$ cat src/rtl/mem_arbiter_if.sv
//==============================================================================
// Module : mem_arbiter_if
// Brief  : Fetch / MEM-stage / shared-memory bundle for mem_arbiter.
// Rev    : 1.0  initial release
//==============================================================================
`default_nettype none

interface mem_arbiter_if;
    logic        if_req;
    logic [31:0] if_addr;
    logic        if_ack;
    logic [31:0] if_rdata;
    logic        me_req;
    logic        me_we;
    logic [31:0] me_addr;
    logic [31:0] me_wdata;
    logic        me_ack;
    logic [31:0] me_rdata;
    logic        err;
    logic        stall;
    logic        mem_req;
    logic        mem_we;
    logic [31:0] mem_addr;
    logic [31:0] mem_wdata;
    logic [31:0] mem_rdata;
    logic        mem_ready;

    modport slave (
        input  if_req, if_addr, me_req, me_we, me_addr, me_wdata, mem_rdata, mem_ready,
        output if_ack, if_rdata, me_ack, me_rdata, err, stall,
               mem_req, mem_we, mem_addr, mem_wdata
    );

    modport master (
        output if_req, if_addr, me_req, me_we, me_addr, me_wdata, mem_rdata, mem_ready,
        input  if_ack, if_rdata, me_ack, me_rdata, err, stall,
               mem_req, mem_we, mem_addr, mem_wdata
    );
endinterface

`default_nettype wire

$ cat src/rtl/mem_arbiter.sv
//==============================================================================
// Module : mem_arbiter
// Brief  : Shares one memory port between fetch and MEM stage, ME priority
//          with anti-starvation for fetch and a BUSY timeout.
// Rev    : 1.0  initial release
//==============================================================================
`default_nettype none

module mem_arbiter #(
    parameter int STARVE_LIMIT = 4,
    parameter int TIMEOUT      = 15
) (
    input  wire logic       clock,
    input  wire logic       reset_0,
    mem_arbiter_if.slave    bus
);

    localparam int c_SW = (STARVE_LIMIT > 0) ? $clog2(STARVE_LIMIT + 1) : 1;
    localparam int c_WW = (TIMEOUT > 1) ? $clog2(TIMEOUT + 1) : 1;

    localparam logic [c_SW-1:0] c_STARVE_MAX = c_SW'(STARVE_LIMIT);
    localparam logic [c_WW-1:0] c_WAIT_LAST  = c_WW'(TIMEOUT - 1);

    localparam logic [1:0] c_ST_IDLE    = 2'd0;
    localparam logic [1:0] c_ST_BUSY_IF = 2'd1;
    localparam logic [1:0] c_ST_BUSY_ME = 2'd2;
    localparam logic [1:0] c_ST_DONE    = 2'd3;

    logic [1:0]      r_state;
    logic [c_SW-1:0] r_starve_cnt;
    logic [c_WW-1:0] r_wait_cnt;
    logic            r_mem_req;
    logic            r_mem_we;
    logic [31:0]     r_mem_addr;
    logic [31:0]     r_mem_wdata;
    logic            r_if_ack;
    logic            r_me_ack;
    logic            r_err;
    logic [31:0]     r_if_rdata;
    logic [31:0]     r_me_rdata;

    logic            w_pick_me;
    logic            w_timeout;

    // ME wins unless a waiting fetch has already been passed over STARVE_LIMIT times
    assign w_pick_me = bus.me_req & ~(bus.if_req & (r_starve_cnt == c_STARVE_MAX));
    assign w_timeout = (r_wait_cnt == c_WAIT_LAST);

    always_ff @(posedge clock) begin
        if (reset_0) begin
            r_state      <= c_ST_IDLE;
            r_starve_cnt <= '0;
            r_wait_cnt   <= '0;
            r_mem_req    <= 1'b0;
            r_mem_we     <= 1'b0;
            r_mem_addr   <= 32'd0;
            r_mem_wdata  <= 32'd0;
            r_if_ack     <= 1'b0;
            r_me_ack     <= 1'b0;
            r_err        <= 1'b0;
            r_if_rdata   <= 32'd0;
            r_me_rdata   <= 32'd0;
        end else begin
            r_if_ack <= 1'b0;
            r_me_ack <= 1'b0;
            r_err    <= 1'b0;
            case (r_state)
                c_ST_IDLE: begin
                    if (w_pick_me) begin
                        r_state     <= c_ST_BUSY_ME;
                        r_mem_req   <= 1'b1;
                        r_mem_we    <= bus.me_we;
                        r_mem_addr  <= bus.me_addr;
                        r_mem_wdata <= bus.me_wdata;
                        r_wait_cnt  <= '0;
                        if (bus.if_req && (r_starve_cnt != c_STARVE_MAX))
                            r_starve_cnt <= r_starve_cnt + 1'b1;
                    end else if (bus.if_req) begin
                        r_state      <= c_ST_BUSY_IF;
                        r_mem_req    <= 1'b1;
                        r_mem_we     <= 1'b0;
                        r_mem_addr   <= bus.if_addr;
                        r_mem_wdata  <= 32'd0;
                        r_wait_cnt   <= '0;
                        r_starve_cnt <= '0;
                    end
                end
                c_ST_BUSY_IF, c_ST_BUSY_ME: begin
                    if (bus.mem_ready) begin
                        r_state   <= c_ST_DONE;
                        r_mem_req <= 1'b0;
                        if (r_state == c_ST_BUSY_IF) begin
                            r_if_ack   <= 1'b1;
                            r_if_rdata <= bus.mem_rdata;
                        end else begin
                            r_me_ack   <= 1'b1;
                            r_me_rdata <= bus.mem_rdata;
                        end
                    end else if (w_timeout) begin
                        // Forced completion: requester sees an ack with err and zero data
                        r_state   <= c_ST_DONE;
                        r_mem_req <= 1'b0;
                        r_err     <= 1'b1;
                        if (r_state == c_ST_BUSY_IF) begin
                            r_if_ack   <= 1'b1;
                            r_if_rdata <= 32'd0;
                        end else begin
                            r_me_ack   <= 1'b1;
                            r_me_rdata <= 32'd0;
                        end
                    end else begin
                        r_wait_cnt <= r_wait_cnt + 1'b1;
                    end
                end
                default: begin
                    r_state <= c_ST_IDLE;
                end
            endcase
        end
    end

    assign bus.if_ack    = r_if_ack;
    assign bus.if_rdata  = r_if_rdata;
    assign bus.me_ack    = r_me_ack;
    assign bus.me_rdata  = r_me_rdata;
    assign bus.err       = r_err;
    assign bus.mem_req   = r_mem_req;
    assign bus.mem_we    = r_mem_we;
    assign bus.mem_addr  = r_mem_addr;
    assign bus.mem_wdata = r_mem_wdata;
    assign bus.stall     = (bus.if_req & ~r_if_ack) | (bus.me_req & ~r_me_ack);

endmodule

`default_nettype wire

$ cat src/flat_wrapper.sv
// flat-port wrapper written by rule: the top's interface ports become plain ports
module mem_arbiter_flat 
#(
    parameter int STARVE_LIMIT = 4,
    parameter int TIMEOUT      = 15
)
  (clock, reset_0, bus_if_req, bus_if_addr, bus_me_req, bus_me_we, bus_me_addr, bus_me_wdata, bus_mem_rdata, bus_mem_ready, bus_if_ack, bus_if_rdata, bus_me_ack, bus_me_rdata, bus_err, bus_stall, bus_mem_req, bus_mem_we, bus_mem_addr, bus_mem_wdata);
  mem_arbiter_if bus_i ();
  input  wire logic clock;
  input  wire logic reset_0;
  input wire logic [$bits(bus_i.if_req)-1:0] bus_if_req;
  input wire logic [$bits(bus_i.if_addr)-1:0] bus_if_addr;
  input wire logic [$bits(bus_i.me_req)-1:0] bus_me_req;
  input wire logic [$bits(bus_i.me_we)-1:0] bus_me_we;
  input wire logic [$bits(bus_i.me_addr)-1:0] bus_me_addr;
  input wire logic [$bits(bus_i.me_wdata)-1:0] bus_me_wdata;
  input wire logic [$bits(bus_i.mem_rdata)-1:0] bus_mem_rdata;
  input wire logic [$bits(bus_i.mem_ready)-1:0] bus_mem_ready;
  output wire logic [$bits(bus_i.if_ack)-1:0] bus_if_ack;
  output wire logic [$bits(bus_i.if_rdata)-1:0] bus_if_rdata;
  output wire logic [$bits(bus_i.me_ack)-1:0] bus_me_ack;
  output wire logic [$bits(bus_i.me_rdata)-1:0] bus_me_rdata;
  output wire logic [$bits(bus_i.err)-1:0] bus_err;
  output wire logic [$bits(bus_i.stall)-1:0] bus_stall;
  output wire logic [$bits(bus_i.mem_req)-1:0] bus_mem_req;
  output wire logic [$bits(bus_i.mem_we)-1:0] bus_mem_we;
  output wire logic [$bits(bus_i.mem_addr)-1:0] bus_mem_addr;
  output wire logic [$bits(bus_i.mem_wdata)-1:0] bus_mem_wdata;
  assign bus_i.if_req = bus_if_req;
  assign bus_i.if_addr = bus_if_addr;
  assign bus_i.me_req = bus_me_req;
  assign bus_i.me_we = bus_me_we;
  assign bus_i.me_addr = bus_me_addr;
  assign bus_i.me_wdata = bus_me_wdata;
  assign bus_i.mem_rdata = bus_mem_rdata;
  assign bus_i.mem_ready = bus_mem_ready;
  assign bus_if_ack = bus_i.if_ack;
  assign bus_if_rdata = bus_i.if_rdata;
  assign bus_me_ack = bus_i.me_ack;
  assign bus_me_rdata = bus_i.me_rdata;
  assign bus_err = bus_i.err;
  assign bus_stall = bus_i.stall;
  assign bus_mem_req = bus_i.mem_req;
  assign bus_mem_we = bus_i.mem_we;
  assign bus_mem_addr = bus_i.mem_addr;
  assign bus_mem_wdata = bus_i.mem_wdata;
  mem_arbiter #(.STARVE_LIMIT(STARVE_LIMIT), .TIMEOUT(TIMEOUT)) u_core (.clock(clock), .reset_0(reset_0), .bus(bus_i));
endmodule
$ cat config.mk
export PLATFORM = asap7
export DESIGN_NAME = mem_arbiter_flat
export DESIGN_NICKNAME = d
export VERILOG_FILES = /design/src/rtl/mem_arbiter_if.sv /design/src/rtl/mem_arbiter.sv /design/src/flat_wrapper.sv
export SDC_FILE = /design/constraint.sdc
export NUM_CORES = 1
export LEC_CHECK = 0
export BUFFER_PORTS_ARGS = -buffer_cell BUFx2_ASAP7_75t_R
export CAP_MARGIN = 40
export CORE_ASPECT_RATIO = 0.8
export CORE_MARGIN = 1
export CORE_UTILIZATION = 25
export CORNER = WC
export CTS_BUF_LIST = BUFx4_ASAP7_75t_R BUFx8_ASAP7_75t_R
export DETAILED_ROUTE_END_ITERATION = 6
export PLACE_DENSITY = 0.54
export SETUP_SLACK_MARGIN = 2.0
export SLEW_MARGIN = 20
export SYNTH_ARGS = -nofsm -noshare
export SYNTH_HDL_FRONTEND = slang
export SYNTH_SLANG_ARGS = --single-unit
$ cat constraint.sdc
# times in ps, capacitances in fF
create_clock -name clock -period 400 [get_ports clock]
set_input_delay 0 -clock clock [delete_from_list [all_inputs] [get_ports clock]]
set_output_delay 0 -clock clock [all_outputs]
set_load 1 [all_outputs]
-- Word level (Yosys, flattened, before mapping)
Cells that the tools add are included.
W data, S select, Z words.
- bitwise logic cells: 10
- equality and inequality tests: 10
- reductions and logical operators: 15
- add/sub/neg operators: 2
- mux-type cells: 39
- operators by type and width (kind ; count):
    $mux W32 ; 12
    $mux W4 ; 4
    $mux W1 ; 13
    $reduce_and A3 Y1 ; 4
    $mux W3 ; 3
    $mux W2 ; 4
    $pmux W4 S2 ; 1
    $ne A2 B2 Y1 const B ; 3
    $ne A3 B2 Y1 const B ; 2
    $reduce_bool A2 Y1 ; 3
    $not A1 Y1 ; 5
    $add A4 B1 Y4 const B ; 1
    $and A1 B1 Y1 ; 4
    $eq A4 B4 Y1 const B ; 1
    $pmux W2 S2 ; 1
    $reduce_and A2 Y1 ; 2
    $reduce_and A4 Y1 ; 1
    $reduce_or A2 Y1 ; 2
    $add A3 B1 Y3 const B ; 1
    $eq A3 B3 Y1 const B ; 1
    $ne A3 B3 Y1 const B ; 1
    $reduce_or A3 Y1 ; 1
    $eq A2 B1 Y1 const B ; 1
    $eq A2 B2 Y1 const B ; 1
    other kinds (4) ; 4
- bits of input ports: 134
- bits in registers: 142

-- Logic depth before layout (Yosys ltp)
Gate-level depths: netlist of run 1.
- depth after elaboration: 6
- depth in mapped cells: 7

-- Least setup slack after synthesis of run 1
No wires, ideal clock.
- path type: register to register
- start: register u_core.r_starve_cnt[1]
- end: register u_core.r_mem_wdata[10] (netlist: u_core.bus.mem_wdata[10])
- data required time: 371.7 ps
- arrival: 348.3 ps
- path buffers: 2
- slack: 23.4 ps
- cell stages (with the launch flop): 7
- setup time: 28.3 ps
- cells stage by stage: DFFHQNx1 NAND2x1 OA31x2 BUFx2 BUFx2 AND3x1 OA21x2
- cells in the longest elaborated chain, start to end: 6
- elaborated cells between the ends (all ways): 7
- RTL lines (what ; line ; source):
    start, declared ; mem_arbiter.sv:30 ; logic [c_SW-1:0] r_starve_cnt;
    start signal, assigned ; mem_arbiter.sv:77 ; r_starve_cnt <= r_starve_cnt + 1'b1;
    $eq A3 B3 Y1 * ; mem_arbiter.sv:46 ; assign w_pick_me = bus.me_req & ~(bus.if_req & (r_starve_cnt == c_STARVE_MAX));
    $and A1 B1 Y1 * ; mem_arbiter.sv:46 ;
    $not A1 Y1 * ; mem_arbiter.sv:46 ;
    $and A1 B1 Y1 * ; mem_arbiter.sv:46 ;
    $reduce_bool A2 Y1 (no source line) ; - ;
    $reduce_and A2 Y1 (no source line) ; - ;
    end signal, assigned ; mem_arbiter.sv:74 ; r_mem_wdata <= bus.me_wdata;
    end, declared ; mem_arbiter.sv:35 ; logic [31:0] r_mem_wdata;
Every way passes the cells marked *; elsewhere a longest branch is shown, timed or not.
A chain may end at the register's enable or synchronous reset.

-- Final worst setup path of run 1
- start: register u_core.r_state[0]
- end: register u_core.r_starve_cnt[0]
- cells in the longest elaborated chain, start to end: 2
- RTL lines (what ; line ; source):
    start, declared ; mem_arbiter.sv:29 ; logic [1:0] r_state;
    start signal, assigned ; mem_arbiter.sv:51 ; r_state <= c_ST_IDLE;
    start signal, assigned ; mem_arbiter.sv:70 ; r_state <= c_ST_BUSY_ME;
    start signal, assigned ; mem_arbiter.sv:79 ; r_state <= c_ST_BUSY_IF;
    $logic_not A2 Y1 ; mem_arbiter.sv:67 ; case (r_state)
    $reduce_and A3 Y1 (no source line) ; - ;
No other way between the ends.

==> results.sh, run 1 <==
export IMPL_setup_tns_ps=0
export IMPL_layout_common_cells="546 x BUFx2, 142 x INVx1, 141 x DFFHQNx1, 108 x AND2x2, 77 x OA21x2"
export IMPL_hpwl_mm=2.08
export IMPL_synth_warnings=1
export IMPL_report_final_slew_viol_count=0
export IMPL_viasPerCell=6.17
export IMPL_grt_pass1_vias=9400
export IMPL_synth_cells=837
export IMPL_crit_fanout=20
export IMPL_cts_tree="done"
export IMPL_final_setup_viol_count=0
export IMPL_clock_latency_ps=94
export IMPL_rsz0062_at_grt="no"
export IMPL_synth_ff_type="DFFHQNx1"
export IMPL_yosysUniqueCellTypes=30
export IMPL_rows=67
export IMPL_seq_area_frac_synth=0.393
export IMPL_dr_pass1_iters=4
export IMPL_core_um2=414
export IMPL_initial_utilization=0.254
export IMPL_drive_above_1_share=0.611
export IMPL_die_area_um2=508
export IMPL_gp_congestion=0.566
export IMPL_synth_seq_cells=142
export IMPL_grt_usage=0.0729
export IMPL_synthArstFlopShare=0
export IMPL_max_freq_ghz=2.63
export IMPL_critPathLaunchType="register"
export IMPL_die_w_um=24.9
export IMPL_min_period_ps=380
export IMPL_netlist_area_um2=105
export IMPL_path_clk_slew_ps=25
export IMPL_finalCritPeriodShare=0.950
export IMPL_fin_nets=1483
export IMPL_overflow=0
export IMPL_diodes=0
export IMPL_cts_buffers_inserted=17
export IMPL_worstPathArrival_ps=454
export IMPL_die_height_um=20.4
export IMPL_finalWirelength_mm=3.05
export IMPL_avgSynthCellArea_um2=0.126
export IMPL_worstSetupPathType="reg2reg"
export IMPL_via_count=9217
export IMPL_area_growth_pct=42.2
export IMPL_critPathRequiredTime_ps=474
export IMPL_drtIter0Drc=116
export IMPL_tightestPinTransition_ps=219
export IMPL_final_fill_count=1923
export IMPL_finalHoldViolCount=0
export IMPL_final_common_cell="BUFx2"
export IMPL_final_design_area_no_fill_um2=150
export IMPL_regArea_um2=41.4
export IMPL_ctsLongestPathBuffers=2
export IMPL_synth_nets=971
export IMPL_slew_headroom=0.315
export IMPL_drv_cap=0
export IMPL_grt_pass1_wl_mm=4.67
export IMPL_place_area_um2=126
export IMPL_port_buffers=267
export IMPL_wl_per_cell_um=2.04
export IMPL_h_tree_depth=4
export IMPL_peakVddDrop_mv=2.03
export IMPL_p_total_w=0.000885
export IMPL_drc=0
export IMPL_hp_class="in2reg"
export IMPL_crit_path_end_kind="register"
export IMPL_cts_root_buf="BUFx8"
export IMPL_leakagePower_nw=1960
export IMPL_ant_nets=0
export IMPL_cts_sinks=142
export IMPL_status="finished, final reports clean"
export IMPL_skew_ps=6.29
export IMPL_io_pins=268
export IMPL_power_density_mw_per_mm2=5910
export IMPL_multiInputGateArea_um2=51.7
export IMPL_grt_max_degree=58
layer usage:
layer / track usage / wire [um]
M7: 0 / 0
M6: 0 / 0
M5: 0.0331 / 204
M4: 0.0325 / 260
M3: 0.138 / 1380
M2: 0.155 / 1210
sequential cells by signal, summed over array words and instances, names as in the netlist, 2 cells and up:
register / cells
u_core.bus.if_rdata: 32
u_core.bus.me_rdata: 32
u_core.bus.mem_addr: 32
u_core.bus.mem_wdata: 32
u_core.r_wait_cnt: 4
u_core.r_starve_cnt: 3
u_core.r_state: 2
where the power goes:
| group | internal, W | total [W] | switching, W |
|---|---|---|---|
| clock network | 0.000134 | 0.000266 | 0.000131 |
| logic | 0.000127 | 0.000238 | 0.000109 |
| registers | 0.000370 | 0.000381 | 0.0000106 |
worst max-delay path, stage by stage, from the launching register on:
cell and delay (ps):
DFFHQNx2 102, BUFx2 83, AND3x1 59, BUFx2 42, AND3x1 40, OA21x2 32
cells by family after synthesis:
| family | after synthesis | synth area share |
|---|---|---|
| AOI/OAI and AO/OA | 221 | 0.275 |
| xor gates and xnor gates | 1 | 0.00152 |
| buffers and inverters | 217 | 0.115 |
| DFF | 142 | 0.393 |
| and+or+nand+nor | 256 | 0.215 |
synth_stat cells, types with 2 or more instances:
cell type  number  share of area
INVx1         144          0.060
DFFHQNx1      142           0.39
AND2x2        108          0.090
OA21x2         77          0.075
AND3x1         72          0.060
BUFx2          59          0.041
AO21x1         36          0.030
AOI21x1        34          0.038
OA31x2         33          0.069
NAND2x1        30          0.025
OR3x1          29          0.024
AOI211x1       27          0.045
BUFx3           7         0.0058
NOR2x1          7         0.0058
OA211x2         6         0.0066
BUFx6f          5         0.0069
AND4x1          3         0.0029
OR2x2           3         0.0025
AND5x1          2         0.0022
AO211x2         2         0.0044
AO32x1          2         0.0022
path summary, 6_finish.rpt:
check                          start                      end  cells after the start  slack, ps
max reg2reg        u_core.r_state[0]   u_core.r_starve_cnt[0]                      5         20
max                u_core.r_state[0]   u_core.r_starve_cnt[0]                      5         20
min                          reset_0  u_core.bus.if_rdata[16]                      4          7
min reg2reg  u_core.bus.me_rdata[20]  u_core.bus.me_rdata[20]                      1         85
cell type report:
| class | instances | share of cell area |
|---|---|---|
| repair buffers | 565 | 0.281 |
| well taps | 134 | 0.0261 |
| flip-flops and latches | 142 | 0.277 |
| clock inverters | 11 | 0.00555 |
| multi-input cells | 478 | 0.346 |
| clock buffers | 20 | 0.0224 |
| inverters | 145 | 0.0429 |
stage by stage:
stage           util  std cells  setup slack (ps)  hold WS, ps
4_1_cts        0.359       1481              16.4        -30.5
2_1_floorplan      -        837              23.4         29.2
3_3_place_gp   0.305       1202              22.2         41.3
6_report       0.361       1495              20.0         6.51
3_5_place_dp   0.305       1202              22.1         42.0
5_1_grt        0.361       1495              3.11        0.828
repair_timing:
action,CTS,global route
endpoints found under the hold margin,135,10
setup buffers,0,2
gates resized for setup,0,0
setup endpoints to repair,0,1
hold buffers,248,12
Note: power is estimated with default switching activity, not from simulation.
==> run 2: changes to the inputs <==
Clock period 400 ps to 350 ps, I/O delays scaled along.
==> run 2 against run 1 <==
  * The flow now finishes with violations (setup timing)
  * Design area rose by 2.5%
  * Power rose by 18%
  * Register-to-register slack lost 24 ps
  * Hold slack gained 5.3 ps
  * Critical path depth is the same
  * Final cell count increased by 1.3%
  * Wire length about the same
  * Global-route usage about the same
  * Die area unchanged
  * Sequential power increased by 14%
  * Critical path type unchanged
  * Largest power group unchanged
==> results.sh, run 2 (synthesis results as in run 1) <==
export IMPL_grt_pass1_wl_mm=4.63
export IMPL_layout_common_cells="546 x BUFx2, 142 x INVx1, 141 x DFFHQNx1, 105 x AND2x2, 77 x OA21x2"
export IMPL_grt_usage=0.0729
export IMPL_io_pins=268
export IMPL_viasPerCell=6.12
export IMPL_cts_buffers_inserted=17
export IMPL_worstSetupStartpoint="u_core.r_state[0]"
export IMPL_finalHoldViolCount=0
export IMPL_drive_above_1_share=0.619
export IMPL_grt_pass1_vias=9214
export IMPL_drv_cap=0
export IMPL_crit_path_end_kind="register"
export IMPL_dr_pass1_iters=4
export IMPL_wl_m4_um=256
export IMPL_tightestPinTransition_ps=232
export IMPL_status="finished, violations left"
export IMPL_finalCritPeriodShare=1.01
export IMPL_max_freq_ghz=2.82
export IMPL_area_growth_pct=45.8
export IMPL_slew_headroom=0.275
export IMPL_r2r_start="u_core.r_state[0]"
export IMPL_leakagePower_nw=2040
export IMPL_crit_end="u_core.r_wait_cnt[3]"
export IMPL_clock_latency_ps=95
export IMPL_cts_tree="done"
export IMPL_worstPathArrival_ps=428
export IMPL_port_buffers=267
export IMPL_r2r_end="u_core.r_wait_cnt[3]"
export IMPL_whs_ps=11.8
export IMPL_drtIter0Drc=139
export IMPL_fin_nets=1501
export IMPL_via_count=9268
export IMPL_r2r_slack_ps=-4
export IMPL_final_setup_viol_count=3
export IMPL_critPathLaunchType="register"
export IMPL_critPathRequiredTime_ps=423
export IMPL_finalWorstSetupSlack_ps=-4.28
export IMPL_die_area_um2=508
export IMPL_skew_ps=7.42
export IMPL_power_density_mw_per_mm2=6790
export IMPL_use_m2=0.157
export IMPL_cts_sinks=142
export IMPL_min_period_ps=354
export IMPL_initial_utilization=0.254
export IMPL_wl_per_cell_um=2.02
export IMPL_grtUsagem3=0.139
export IMPL_hpwl_mm=2.14
export IMPL_overflow=0
export IMPL_ctsLongestPathBuffers=2
export IMPL_gp_congestion=0.543
export IMPL_rsz0062_at_grt="yes"
export IMPL_crit_fanout=6
export IMPL_core_um2=414
export IMPL_wl_m3_mm=1.39
export IMPL_ant_nets=0
export IMPL_violations="setup timing"
export IMPL_die_w_um=24.9
export IMPL_drc=0
export IMPL_path_clk_slew_ps=26
export IMPL_final_fill_count=1967
export IMPL_diodes=0
export IMPL_hp_class="in2reg"
export IMPL_die_height_um=20.4
export IMPL_grt_max_degree=44
export IMPL_peakVddDrop_mv=2.30
export IMPL_wl_m2_mm=1.22
export IMPL_h_tree_depth=4
export IMPL_top_usage_layer="M2"
export IMPL_rows=67
export IMPL_worstRegToRegCells=5
export IMPL_finalWirelength_mm=3.05
export IMPL_cts_root_buf="BUFx8"
export IMPL_worstSetupPathType="reg2reg"
export IMPL_final_common_cell="BUFx2"
export IMPL_m4_usage=0.0351
export IMPL_utilization=0.370
export IMPL_report_final_slew_viol_count=0
## run 2: cell types whose count changed in the layout (fill, tap and decap cells not counted), moves of 3 or more
cell,delta
BUFx12f,+4
BUFx6f,+7
BUFx3,+5
INVx4,+3
AND2x2,-3
INVx3,-3
BUFx4f,+4
BUFx5,-4
AND2x4,+3
## run 2: cell type report
type                    instances  area, um2  area share
inverters                     145       6.42      0.0418
multi-input cells             478       52.2       0.340
clock buffers                  20       3.50      0.0228
clock inverters                12       1.05     0.00684
flip-flops and latches        142       41.4       0.270
repair buffers                583       44.9       0.293
well taps                     134       3.91      0.0255
## run 2: per-stage QoR
| step | std cells | setup TNS [ps] | total power [W] | setup WS [ps] | area (um2) |
|---|---|---|---|---|---|
| CTS | 1501 | -1.04 | 0.00104 | -0.764 | 151 |
| global route | 1514 | -40.6 | 0.00108 | -11.4 | 153 |
| global placement | 1217 | -10.9 | 0.000687 | -4.00 | 128 |
| detailed placement | 1217 | -5.67 | 0.000687 | -2.70 | 128 |
| finish | 1514 | -9.02 | 0.00104 | -4.28 | 153 |
| floorplan | 837 | -772 | 0.000612 | -16.6 | 106 |
## run 2: how the worst min path moves through the flow
stage          slack (ps)  depth (start not counted)                  endpoint        startpoint
4_1_cts               -31                          3   u_core.bus.mem_addr[22]   bus_if_addr[22]
6_report               12                          5  u_core.bus.mem_wdata[14]  bus_me_wdata[14]
3_5_place_dp           63                          3  u_core.bus.mem_wdata[15]  bus_me_wdata[15]
2_1_floorplan          29                          1                 bus_stall        bus_me_req
5_1_grt                 4                          5  u_core.bus.mem_wdata[18]  bus_me_wdata[18]
3_3_place_gp           63                          3         u_core.bus.mem_we         bus_me_we
## run 2: report_power, final
group / internal, W / total [W] / switching (W)
Sequential: 0.000423 / 0.000435 / 0.0000118
Clock: 0.000164 / 0.000324 / 0.000160
Combinational: 0.000154 / 0.000284 / 0.000128
## run 2: critical path, stage by stage, from the launching register on
cell	delay (ps)
DFFHQNx2	107
BUFx3	40
XOR2x2	54
AND2x4	35
AND5x1	63
AO211x2	35
## run 2: repair_timing
action                                 CTS  global route
gates resized for setup                  4            21
setup endpoints to repair               44           118
pin swaps                                0             4
setup buffers                            0             4
endpoints found under the hold margin  135             4
gates cloned                             0             1
hold buffers                           252             8
## run 2: routing by layer
metal / vias up / part of all wire
M1: 3776 / -
M2: 4816 / 0.40
M3: 484 / 0.46
M4: 192 / 0.084
M5: 0 / 0.059
M6: 0 / 0
M7: - / 0
==> run 3: changes to the inputs <==
Settings changed: ABC_AREA from default to 1, MAX_ROUTING_LAYER from default to M5.
==> run 3 against run 2 <==
  * The run still ends with setup timing unresolved
  * Power increased by 73%
  * Register-to-register slack got worse by 3 ps
  * Die area down 2.3%
  * Combinational power grew to 3.1 times the previous value
  * Hold slack worse by 3.2 ps
  * Critical path depth rose by 4
  * Design area is 1.9% higher
  * Global-route usage is 2.0 points higher
  * First-iteration DRC count grew 0.72%
  * Wire length fell by 2.4%
  * Clock power decreased by 2%
  * Critical path type unchanged
  * Largest cell class unchanged
==> results.sh, run 3 <==
export IMPL_final_setup_viol_count=24
export IMPL_place_area_um2=126
export IMPL_ant_nets=0
export IMPL_area_growth_pct=52.5
export IMPL_final_design_area_no_fill_um2=156
export IMPL_p_total_w=0.00180
export IMPL_yosysUniqueCellTypes=23
export IMPL_drive_above_1_share=0.531
export IMPL_synthArstFlopShare=0
export IMPL_diodes=0
export IMPL_grt_pass1_vias=9118
export IMPL_crit_top_cell="AOI21x1"
export IMPL_clock_latency_ps=92
export IMPL_synthTopCellsByArea="DFFHQNx1 40%, AOI21x1 8.9%, INVx1 7.7%"
export IMPL_top_layer_used="M5"
export IMPL_dp_cells=1263
export IMPL_slew_headroom=0.276
export IMPL_r2r_start="u_core.r_wait_cnt[0]"
export IMPL_post_synth_top_count_cell="INVx1"
export IMPL_cts_buffers_inserted=17
export IMPL_power_density_mw_per_mm2=11500
export IMPL_worstSetupStartpoint="u_core.r_wait_cnt[0]"
export IMPL_synth_warnings=1
export IMPL_wl_m4_um=244
export IMPL_grt_usage=0.0928
export IMPL_port_buffers=267
export IMPL_final_common_cell="BUFx2"
export IMPL_pwr_share_seq=0.332
export IMPL_via_count=9388
export IMPL_grt_pass1_wl_mm=4.52
export IMPL_cts_tree="done"
export IMPL_critPathLaunchType="register"
export IMPL_stdcell_count=1584
export IMPL_status="finished, violations left"
export IMPL_hpwl_mm=2.02
export IMPL_synth_cells=880
export IMPL_hp_start="bus_if_req"
export IMPL_synth_nets=1014
export IMPL_avgSynthCellArea_um2=0.117
export IMPL_drv_cap=0
export IMPL_finalWirelength_mm=2.98
export IMPL_regArea_um2=41.4
export IMPL_die_height_um=20.1
export IMPL_drc=0
export IMPL_cts_root_buf="BUFx8"
export IMPL_wl_m2_mm=1.26
export IMPL_drtIter0Drc=140
export IMPL_netlist_area_um2=103
export IMPL_skew_ps=5.09
export IMPL_synth_ff_type="DFFHQNx1"
export IMPL_p_switching_w=0.000628
export IMPL_rsz0062_at_grt="yes"
export IMPL_io_pins=268
export IMPL_seq_area_frac_synth=0.404
export IMPL_final_fill_count=1946
export IMPL_die_area_um2=496
export IMPL_wl_m3_mm=1.34
export IMPL_overflow=0
export IMPL_core_um2=402
export IMPL_h_tree_depth=4
export IMPL_synthTopCellsByCount="181 x INVx1, 142 x DFFHQNx1, 78 x AOI21x1"
export IMPL_multiInputGateArea_um2=49.5
export IMPL_pwr_share_comb=0.490
export IMPL_place_ws_ps=-14.9
export IMPL_viasPerCell=5.93
export IMPL_cpMaxStageDelayCell="DFFHQNx1"
export IMPL_gp_congestion=0.582
export IMPL_critPathRequiredTime_ps=415
export IMPL_max_freq_ghz=2.80
export IMPL_violations="setup timing"
export IMPL_fin_nets=1574
export IMPL_hp_class="in2reg"
export IMPL_worstPathArrival_ps=422
export IMPL_yosysTopAreaCellShare=0.404
export IMPL_crit_path_end_kind="register"
export IMPL_finalCritPeriodShare=1.02
export IMPL_peakVddDrop_mv=2.99
export IMPL_initial_utilization=0.255
export IMPL_dr_pass1_iters=4
export IMPL_synth_seq_cells=142
export IMPL_leakagePower_nw=2070
export IMPL_die_w_um=24.6
export IMPL_ctsLongestPathBuffers=2
export IMPL_path_clk_slew_ps=24
export IMPL_finalWorstSetupSlack_ps=-7.14
export IMPL_worstSetupPathType="reg2reg"
export IMPL_sw_frac_of_total=0.349
export IMPL_setup_tns_ps=-84.2
export IMPL_crit_fanout=7
export IMPL_tightestPinTransition_ps=232
export IMPL_rows=66
export IMPL_pwr_share_clk=0.177
export IMPL_yosys_area_top_type="DFFHQNx1"
export IMPL_finalHoldViolCount=0
export IMPL_layout_common_cells="551 x BUFx2, 178 x INVx1, 141 x DFFHQNx1, 78 x AOI21x1, 69 x AO21x1"
export IMPL_wl_per_cell_um=1.88
export IMPL_slowest_delay_ps=86
export IMPL_cts_sinks=142
export IMPL_grt_max_degree=49
export IMPL_min_period_ps=357
export IMPL_crit_chain="INVx2 -> NOR2x1 -> AOI21x1 -> NOR2x2 -> NAND2x2 -> BUFx6f -> BUFx12f -> NAND2x1 -> AOI21x1"
export IMPL_intPower_w=0.00117
export IMPL_report_final_slew_viol_count=0
run 3: cells by family after synthesis:
family                 after synthesis  share of synthesized area
flip-flops                         142                      0.404
AND/OR/NAND/NOR                    265                      0.238
buffers and inverters              246                      0.127
AO/OA/AOI/OAI                      223                      0.225
XOR/XNOR                             4                    0.00625
run 3: power by group through the flow:
stage               combinational [W]  clock (W)  sequential (W)
finish                       0.000884   0.000319        0.000599
global route                 0.000929   0.000341        0.000605
global placement             0.000713          0        0.000613
CTS                          0.000768   0.000327        0.000599
floorplan                    0.000527          0        0.000608
detailed placement           0.000714          0        0.000612
run 3: layer usage:
metal  up-vias  global-route usage
M1        3887                   -
M2        4854               0.163
M3         479               0.133
M4         168              0.0302
M5           0              0.0238
M6           0                   -
M7           -                   -
run 3: layout make-up:
cell class / instances / area share
clock buffer: 22 / 0.0237
clock inverter: 9 / 0.00475
timing repair buffer: 604 / 0.314
inverter: 183 / 0.0517
tap: 132 / 0.0246
multi-input combinational: 492 / 0.317
sequential: 142 / 0.265
run 3: per-stage QoR:
stage,util,hold slack [ps]
5_1_grt,0.389,0.0190
3_5_place_dp,0.313,57.3
3_3_place_gp,0.313,56.8
4_1_cts,0.372,-31.9
2_1_floorplan,-,28.5
6_report,0.389,8.54
run 3: worst max-delay path: cells and delay by family (launching register included):
kind / cells / cell delay, ps
AO/OA/AOI/OAI: 2 / 50
buffers and inverters: 3 / 91
flip-flops: 1 / 86
AND/OR/NAND/NOR: 4 / 100
run 3: timing repair:
item / in CTS / in global routing
hold buffers: 260 / 3
setup buffers: 4 / 16
cloned: 0 / 7
pin swaps: 1 / 36
gates resized for setup: 4 / 78
endpoints found under the setup margin: 108 / 135
hold endpoints to repair: 133 / 2
run 3: final timing paths:
kind	endpoint	slack (ps)	cells after the start
setup / recovery	u_core.bus.me_rdata[7]	-7	9
hold / removal	u_core.r_starve_cnt[1]	9	5
setup reg to reg	u_core.bus.me_rdata[7]	-7	9
hold reg to reg	u_core.bus.mem_req	94	3
